`src/rtl/bringup_status_mailbox.sv`:
```
// Bring-up status mailbox: firmware reports progress/PASS/FAIL over a single-cycle register bus.
// Optional watchdog that forces FAIL on stalled firmware is compiled in with BRINGUP_WDT_EN.
module bringup_status_mailbox #(
    parameter logic [31:0] PASS_CODE      = 32'hA5A5A5A5,
    parameter logic [31:0] FAIL_CODE      = 32'hDEADBEEF,
    parameter int unsigned TIMEOUT_CYCLES = 100000
) (
    input  logic        clk,
    input  logic        rst,
    input  logic        req,
    input  logic        we,
    input  logic [3:0]  addr,
    input  logic [31:0] wdata,
    output logic        ack,
    output logic [31:0] rdata,
    output logic [31:0] status,
    output logic        done,
    output logic        pass,
    output logic        fail
);

    typedef enum logic [1:0] {
        ST_RUN,
        ST_PASS,
        ST_FAIL
    } state_e;

    localparam logic [1:0] REG_STATUS    = 2'd0;
    localparam logic [1:0] REG_HEARTBEAT = 2'd1;
    localparam logic [1:0] REG_CAUSE     = 2'd2;
    localparam logic [1:0] REG_CYCLES    = 2'd3;

    localparam logic [1:0] CAUSE_NONE    = 2'd0;
    localparam logic [1:0] CAUSE_SW_PASS = 2'd1;
    localparam logic [1:0] CAUSE_SW_FAIL = 2'd2;
    localparam logic [1:0] CAUSE_WDT     = 2'd3;

    state_e      state_q, state_d;
    logic        ack_q, ack_d;
    logic [31:0] rdata_q, rdata_d;
    logic [31:0] status_q, status_d;
    logic [1:0]  cause_q, cause_d;
    logic [31:0] cycles_q, cycles_d;
    logic        done_q, done_d;
    logic        pass_q, pass_d;
    logic        fail_q, fail_d;

    logic        status_wr;
    logic        hb_wr;

    // Byte-lane bits of the address carry no meaning on this bus.
    logic unused_addr_bits;
    assign unused_addr_bits = ^addr[1:0];

`ifdef BRINGUP_WDT_EN
    localparam int unsigned     WDT_W   = $clog2(TIMEOUT_CYCLES);
    localparam logic [WDT_W-1:0] WDT_MAX = WDT_W'(TIMEOUT_CYCLES - 1);

    logic [WDT_W-1:0] wdt_q, wdt_d;
`else
    localparam int unsigned unused_timeout_cycles = TIMEOUT_CYCLES;
`endif

    always_comb begin
        // NOTE: every signal gets a default first so no path through this block infers a latch.
        status_wr = req && we && (addr[3:2] == REG_STATUS);
        hb_wr     = req && we && (addr[3:2] == REG_HEARTBEAT);

        state_d  = state_q;
        status_d = status_q;
        cause_d  = cause_q;
        cycles_d = cycles_q;
        ack_d    = req;
        rdata_d  = '0;

        // Read data captures register values as they stand in the request cycle.
        if (req && !we) begin
            unique case (addr[3:2])
                REG_STATUS:    rdata_d = status_q;
                REG_HEARTBEAT: rdata_d = '0;
                REG_CAUSE:     rdata_d = {30'd0, cause_q};
                REG_CYCLES:    rdata_d = cycles_q;
                default:       rdata_d = '0;
            endcase
        end

        if (state_q == ST_RUN) begin
            if (status_wr) begin
                status_d = wdata;
                if (wdata == PASS_CODE) begin
                    state_d = ST_PASS;
                    cause_d = CAUSE_SW_PASS;
                end else if (wdata == FAIL_CODE) begin
                    state_d = ST_FAIL;
                    cause_d = CAUSE_SW_FAIL;
                end
            end
`ifdef BRINGUP_WDT_EN
            // A write in the expiry cycle wins over the timeout.
            else if (!hb_wr && (wdt_q == WDT_MAX)) begin
                state_d  = ST_FAIL;
                status_d = FAIL_CODE;
                cause_d  = CAUSE_WDT;
            end
`endif
            // The cycle that commits a verdict is not counted, so CYCLES matches the watchdog count.
            if ((state_d == ST_RUN) && (cycles_q != 32'hFFFF_FFFF)) begin
                cycles_d = cycles_q + 32'd1;
            end
        end

        done_d = (state_d != ST_RUN);
        pass_d = (state_d == ST_PASS);
        fail_d = (state_d == ST_FAIL);
    end

`ifdef BRINGUP_WDT_EN
    always_comb begin
        wdt_d = wdt_q;
        if (state_q == ST_RUN) begin
            if (status_wr || hb_wr) begin
                wdt_d = '0;
            end else if (state_d == ST_RUN) begin
                wdt_d = wdt_q + WDT_W'(1);
            end
        end
    end

    always_ff @(posedge clk or posedge rst) begin
        if (rst) begin
            wdt_q <= '0;
        end else begin
            wdt_q <= wdt_d;
        end
    end
`else
    logic unused_hb_wr;
    assign unused_hb_wr = hb_wr;
`endif

    // NOTE: sequential state uses non-blocking assignments so all flops update from pre-edge values.
    always_ff @(posedge clk or posedge rst) begin
        if (rst) begin
            state_q  <= ST_RUN;
            ack_q    <= 1'b0;
            rdata_q  <= '0;
            status_q <= '0;
            cause_q  <= CAUSE_NONE;
            cycles_q <= '0;
            done_q   <= 1'b0;
            pass_q   <= 1'b0;
            fail_q   <= 1'b0;
        end else begin
            state_q  <= state_d;
            ack_q    <= ack_d;
            rdata_q  <= rdata_d;
            status_q <= status_d;
            cause_q  <= cause_d;
            cycles_q <= cycles_d;
            done_q   <= done_d;
            pass_q   <= pass_d;
            fail_q   <= fail_d;
        end
    end

    assign ack    = ack_q;
    assign rdata  = rdata_q;
    assign status = status_q;
    assign done   = done_q;
    assign pass   = pass_q;
    assign fail   = fail_q;

endmodule

```
`config.mk`:
```
export PLATFORM = asap7
export DESIGN_NAME = bringup_status_mailbox
export DESIGN_NICKNAME = d
export VERILOG_FILES = /design/src/rtl/bringup_status_mailbox.sv
export SDC_FILE = /design/constraint.sdc
export NUM_CORES = 1
export LEC_CHECK = 0
export BUFFER_PORTS_ARGS = -buffer_cell BUFx2_ASAP7_75t_R
export CORE_MARGIN = 2.5
export CORE_UTILIZATION = 45
export CORNER = TC
export DETAILED_ROUTE_END_ITERATION = 12
export PLACE_DENSITY_LB_ADDON = 0.2
export SLEW_MARGIN = 20
export SYNTH_ARGS = -nofsm -noshare
export SYNTH_HDL_FRONTEND = slang
export SYNTH_SLANG_ARGS = --single-unit
```
`constraint.sdc`:
```
# times in ps, capacitances in fF
create_clock -name clk -period 435 [get_ports clk]
set_clock_uncertainty 15 [all_clocks]
set_input_delay 21.75 -clock clk [delete_from_list [all_inputs] [get_ports clk]]
set_output_delay 21.75 -clock clk [all_outputs]
set_load 1 [all_outputs]
```
==> results of run 1 <==
[state kept, by name (all words and copies together), names as in the netlist]
signal	flops
cause_q	2
fail	1
ack	1
done	1
rdata	32
state_q	2
pass	1
status	32
cycles_q	32
[routing by layer]
metal	vias to the layer above	routed length [µm]
M1	2036	-
M2	2893	571
M3	297	884
M4	87	160
M5	2	91
M6	0	0
M7	-	0
[cells in the mapped netlist]
cell type / n
DFFASRHQNx1: 104
INVx1: 84
NAND2x1: 38
NOR2x1: 34
OA21x2: 34
OA22x2: 32
XOR2x2: 28
BUFx2: 19
OR3x1: 18
OR4x1: 16
OR2x2: 13
OR5x1: 10
AND2x2: 6
AND4x1: 5
NOR3x1: 4
AND3x1: 3
AO21x1: 3
OAI21x1: 3
BUFx3: 2
AOI21x1: 1
NAND3x1: 1
OA211x2: 1
OR3x2: 1
OR4x2: 1
TIEHIx1: 1
XNOR2x2: 1
[logic make-up (layout without fill, tap and decap cells)]
group	after synthesis	in the layout	synth area share
AOI/OAI and AO/OA	74	74	0.124
DFF	104	104	0.544
buffers and inverters	105	330	0.0722
and+or+nand+nor	150	150	0.195
other	1	104	0.000604
xor gates and xnor gates	29	29	0.0642
[cell type report]
cell class                      instances  area (µm²)
Inverter                               84        3.70
Sequential cell                       104        39.4
Fill cell                             825        59.8
Timing Repair Buffer                  230        17.2
Tap cell                               92        2.68
Multi-Input combinational cell        253        27.8
Clock buffer                           13        1.55
Clock inverter                          3       0.277
Tie cell                              104        4.55
[power breakdown]
| part | total (µW) | internal (µW) | switching [µW] |
|---|---|---|---|
| combinational | 59.4 | 27.0 | 32.4 |
| sequential | 195 | 193 | 2.23 |
| clock | 163 | 68.3 | 94.5 |
| total | 417 | 288 | 129 |
[how the worst max path moves through the flow]
stage | start | to | slack [ps] | cells after the start
after floorplan | cycles_q[0]$_DFFE_PP0P_ | cycles_q[24]$_DFFE_PP0P_ | -0.3 | 7
after global placement | cycles_q[4]$_DFFE_PP0P_ | cycles_q[24]$_DFFE_PP0P_ | 2 | 7
after detailed placement | cycles_q[4]$_DFFE_PP0P_ | cycles_q[24]$_DFFE_PP0P_ | 0.6 | 7
after CTS | cycles_q[4]$_DFFE_PP0P_ | cycles_q[24]$_DFFE_PP0P_ | -6 | 7
after global routing | cycles_q[4]$_DFFE_PP0P_ | cycles_q[29]$_DFFE_PP0P_ | -14 | 7
final | cycles_q[4]$_DFFE_PP0P_ | cycles_q[29]$_DFFE_PP0P_ | -5 | 7
[through the flow]
step | hold slack [ps] | util
CTS | 6.09 | 0.618
finish | 4.46 | 0.619
global placement | 16.0 | 0.556
floorplan | -3.63 | -
global route | 4.86 | 0.619
detailed placement | 16.6 | 0.556
[what timing repair did]
action / in CTS / in global routing
endpoints found under the hold margin: 94 / 0
hold buffers: 107 / 0
setup buffers: 1 / 1
endpoints found under the setup margin: 2 / 5
pin swaps: 3 / 4
gates resized for setup: 0 / 1
[critical path, delay by kind of cell (launching register included)]
kind,cells,cell delay [ps]
XOR/XNOR,1,35
AND/OR/NAND/NOR,5,282
flip-flops,1,64
buffers and inverters,1,25
==> impl_metrics.env, run 1 <==
export IMPL_status="complete, but fails checks"
export IMPL_violations="negative setup slack"
export IMPL_grt_max_degree=61
export IMPL_syn_inst=463
export IMPL_maxCapViolCount=0
export IMPL_clkSinkCount=104
export IMPL_use_m2=0.125
export IMPL_fin_crit_ps=440
export IMPL_ys_top_cells_by_area="DFFASRHQNx1, OA22x2, XOR2x2"
export IMPL_ir_drop_uv=1820
export IMPL_cts_tree="built"
export IMPL_clk_latency_ps=68
export IMPL_drive_gt1_frac=0.460
export IMPL_synth_seq_cells=104
export IMPL_max_stage_delay_ps=70
export IMPL_grt_busiest_layer="M3"
export IMPL_leakage_uw=0.0761
export IMPL_grt_pass1_wl_mm=2.68
export IMPL_layout_setup_ws_ps=-5.26
export IMPL_ff2ff_path_depth=7
export IMPL_hold_violations=0
export IMPL_stdcell_count=883
export IMPL_clk_path_buf_depth=2
export IMPL_cp_slowest_cell="OR5x1"
export IMPL_fin_tns_setup_ps=-14.0
export IMPL_dpl_hpwl_mm=1.23
export IMPL_relSlewSlack=0.330
export IMPL_dieWidth_um=17.7
export IMPL_drtPass1Iterations=4
export IMPL_num_rows=46
export IMPL_r2r_slack_ps=-5
export IMPL_powerDensity_nw_per_um2=4290
export IMPL_setup_viol=3
export IMPL_m4_usage=0.0263
export IMPL_ys_warn_count=1
export IMPL_cp_arrival_ps=476
export IMPL_worst_slew_pin_slew_ps=214
export IMPL_grtUsageTotal=0.0665
export IMPL_placed_cell_area_um2=87.3
export IMPL_slew_viol_final=0
export IMPL_initial_core_util=0.462
export IMPL_gp_congestion=0.556
export IMPL_final_cell_mix="BUFx2, DFFASRHQNx1, TIEHIx1, INVx1, NAND2x1"
export IMPL_r2r_start="cycles_q[4]$_DFFE_PP0P_"
export IMPL_synthesis_area_um2=72.5
export IMPL_final_antenna_net_count=0
export IMPL_drt_wl_total_mm=1.71
export IMPL_place_inst=758
export IMPL_crit_type="register to register"
export IMPL_ys_types=26
export IMPL_area_delta_synth_final_pct=34.0
export IMPL_via_per_inst=6.02
export IMPL_synth_top_area_frac=0.544
export IMPL_vias=5315
export IMPL_cts_root_buf="BUFx4"
export IMPL_drc=0
export IMPL_rsz0062_at_grt="yes"
export IMPL_timing_rr_end="cycles_q[29]$_DFFE_PP0P_"
export IMPL_numPortBuffers=105
export IMPL_antennaDiodeCount=0
export IMPL_mostFrequentLayoutCell="BUFx2"
export IMPL_globalRoutem3Util=0.144
export IMPL_grt_ovfl_total=0
export IMPL_timing_critical_path_mode_cell="OR5x1"
export IMPL_core_um2=157
export IMPL_io_pins=108
export IMPL_fmax_mhz=2270
export IMPL_cts_made_buffers=9
export IMPL_path_max_fanout=7
export IMPL_cp_end_kind="register"
export IMPL_synth_avg_cell_area_um2=0.157
export IMPL_crit_chain="OR5x1 -> OR4x2 -> OR5x1 -> OR3x2 -> BUFx3 -> OR5x1 -> XOR2x2"
export IMPL_dp_slack_ps=0.582
export IMPL_yosysTopAreaCell="DFFASRHQNx1"
export IMPL_start_kind="register"
export IMPL_die_h_um=17.7
export IMPL_path_clk_slew_ps=29
export IMPL_hold_class="input pin to async pin"
export IMPL_p_total_uw=417
export IMPL_wl_per_cell_um=1.93
export IMPL_grt_pass1_vias=5233
export IMPL_final_period_utilization=1.01
export IMPL_dieArea_um2=313
export IMPL_drtIter0Drc=72
export IMPL_h_tree_depth=3
export IMPL_final_area_um2=97.1
export IMPL_required_ps=471
export IMPL_fin_nets=826
export IMPL_yosysSeqAreaShare=0.544
No activity file was read; power rests on OpenSTA's default activity.
==> run 2, diff against run 1 <==
--- a/config.mk
+++ b/config.mk
@@ -6,6 +6,7 @@
 export NUM_CORES = 1
 export LEC_CHECK = 0
 export BUFFER_PORTS_ARGS = -buffer_cell BUFx2_ASAP7_75t_R
+export CORE_ASPECT_RATIO = 1.5
 export CORE_MARGIN = 2.5
 export CORE_UTILIZATION = 45
 export CORNER = TC
==> constraint.sdc (replaced) <==
# times in ps, capacitances in fF
create_clock -name clk -period 435 [get_ports clk]
set_clock_uncertainty 15 [all_clocks]
set_input_delay 130.5 -clock clk [delete_from_list [all_inputs] [get_ports clk]]
set_output_delay 130.5 -clock clk [all_outputs]
set_load 1 [all_outputs]
==> impl_metrics.env, run 2 (synthesis gave the netlist of run 1 again) <==
export IMPL_status="finished clean"
export IMPL_hold_class="register to register"
export IMPL_drc=0
export IMPL_holdCritStartpoint="cause_q[0]$_DFFE_PP0P_"
export IMPL_setup_viol=0
export IMPL_start_kind="register"
export IMPL_core_um2=156
export IMPL_crit_type="register to register"
export IMPL_ir_drop_uv=1830
export IMPL_area_delta_synth_final_pct=24.4
export IMPL_r2r_slack_ps=18
export IMPL_required_ps=471
export IMPL_rsz0062_at_grt="no"
export IMPL_hold_violations=0
export IMPL_final_cell_mix="BUFx2, DFFASRHQNx1, TIEHIx1, INVx1, NAND2x1"
export IMPL_dieArea_um2=316
export IMPL_multi_input_area_um2=27.8
export IMPL_maxCapViolCount=0
export IMPL_crit_start="cycles_q[4]$_DFFE_PP0P_"
export IMPL_layout_setup_ws_ps=18.0
export IMPL_drt_wl_total_mm=1.66
export IMPL_crit_chain="OR5x1 -> OR4x2 -> OR5x1 -> BUFx3 -> NOR2x1 -> OR3x1 -> BUFx6f -> NOR3x1 -> XNOR2x2"
export IMPL_grtUsageTotal=0.0626
export IMPL_die_h_um=20.5
export IMPL_leakage_uw=0.0671
export IMPL_final_antenna_net_count=0
export IMPL_wl_per_cell_um=2.08
export IMPL_drive_gt1_frac=0.377
export IMPL_io_pins=108
export IMPL_timing_critical_path_mode_cell="OR5x1"
export IMPL_grt_ovfl_total=0
export IMPL_antennaDiodeCount=0
export IMPL_path_max_fanout=21
export IMPL_critPathTopFamily="simple AND/OR/NAND/NOR gates"
export IMPL_final_area_um2=90.1
export IMPL_cp_num_buf_inv=2
export IMPL_slew_viol_final=0
export IMPL_cts_made_buffers=9
export IMPL_clk_path_buf_depth=2
export IMPL_max_stage_delay_ps=68
export IMPL_drtIter0Drc=147
export IMPL_fin_crit_ps=417
export IMPL_final_period_utilization=0.959
export IMPL_cp_end_kind="register"
export IMPL_wl_m3_um=874
export IMPL_r2r_start="cycles_q[4]$_DFFE_PP0P_"
export IMPL_path_clk_slew_ps=31
export IMPL_grt_pass1_wl_mm=2.50
export IMPL_worst_slew_pin_slew_ps=223
export IMPL_dpl_hpwl_mm=1.28
export IMPL_m2_length_um=522
export IMPL_fmax_mhz=2400
export IMPL_num_rows=56
export IMPL_ff_latch_area_um2=39.4
export IMPL_relSlewSlack=0.304
export IMPL_grt_pass1_vias=4660
export IMPL_grt_max_degree=55
export IMPL_cts_tree="built"
export IMPL_h_tree_depth=3
export IMPL_dieWidth_um=15.4
export IMPL_drtPass1Iterations=3
export IMPL_cp_slowest_cell="DFFASRHQNx1"
export IMPL_cts_root_buf="BUFx4"
export IMPL_placed_cell_area_um2=88.3
export IMPL_clk_latency_ps=67
export IMPL_hold_buffers=0
export IMPL_cts_setup_buffers=0
export IMPL_fin_tns_setup_ps=0
export IMPL_initial_core_util=0.465
export IMPL_mostFrequentLayoutCell="BUFx2"
export IMPL_wl_m4_um=177
export IMPL_cts_resized=0
export IMPL_dp_slack_ps=-1.11
export IMPL_clkSinkCount=104
export IMPL_fin_nets=721
export IMPL_numPortBuffers=105
export IMPL_fillers=885
export IMPL_powerDensity_nw_per_um2=4490
export IMPL_via_per_inst=6.06
export IMPL_gp_congestion=0.546
export IMPL_vias=4831
export IMPL_cp_arrival_ps=453
## run 2: power by group
part           leakage, µW  internal, µW  switching [µW]
Sequential          0.0172           192            2.23
Combinational       0.0476          18.3            29.3
Clock              0.00226          68.1            93.9
Total               0.0671           279             125
## run 2: path summary, 6_finish.rpt
| check | end | cells after the start |
|---|---|---|
| max in group asynchronous | state_q[0]$_DFF_PP0_ | 3 |
| hold / removal | cause_q[0]$_DFFE_PP0P_ | 1 |
| setup / recovery | cycles_q[15]$_DFFE_PP0P_ | 9 |
| setup reg to reg | cycles_q[15]$_DFFE_PP0P_ | 9 |
| hold reg to reg | cause_q[0]$_DFFE_PP0P_ | 1 |
| min in group asynchronous | rdata[14]$_DFF_PP0_ | 2 |
## run 2: final cells by class
class                   instances  share of cell area
tie cells                     104              0.0505
clock inverters                 3             0.00307
inverters                      84              0.0411
repair buffers                125               0.107
well taps                     112              0.0362
flip-flops and latches        104               0.437
clock buffers                  12              0.0167
multi-input cells             253               0.308
## run 2: stage by stage
step                 util  power, µW  std cells  hold slack (ps)
global placement    0.566        249        782             41.9
detailed placement  0.566        249        782             42.2
global route        0.578        417        797             43.8
CTS                 0.578        407        797             41.1
floorplan               -        232        566             39.5
finish              0.578        404        797             40.6
## run 2: routing by layer
| layer | part of all wire | GRT usage |
|---|---|---|
| M6 | 0 | 0 |
| M3 | 0.53 | 0.135 |
| M5 | 0.049 | 0.0230 |
| M4 | 0.11 | 0.0298 |
| M7 | 0 | 0 |
| M2 | 0.32 | 0.116 |
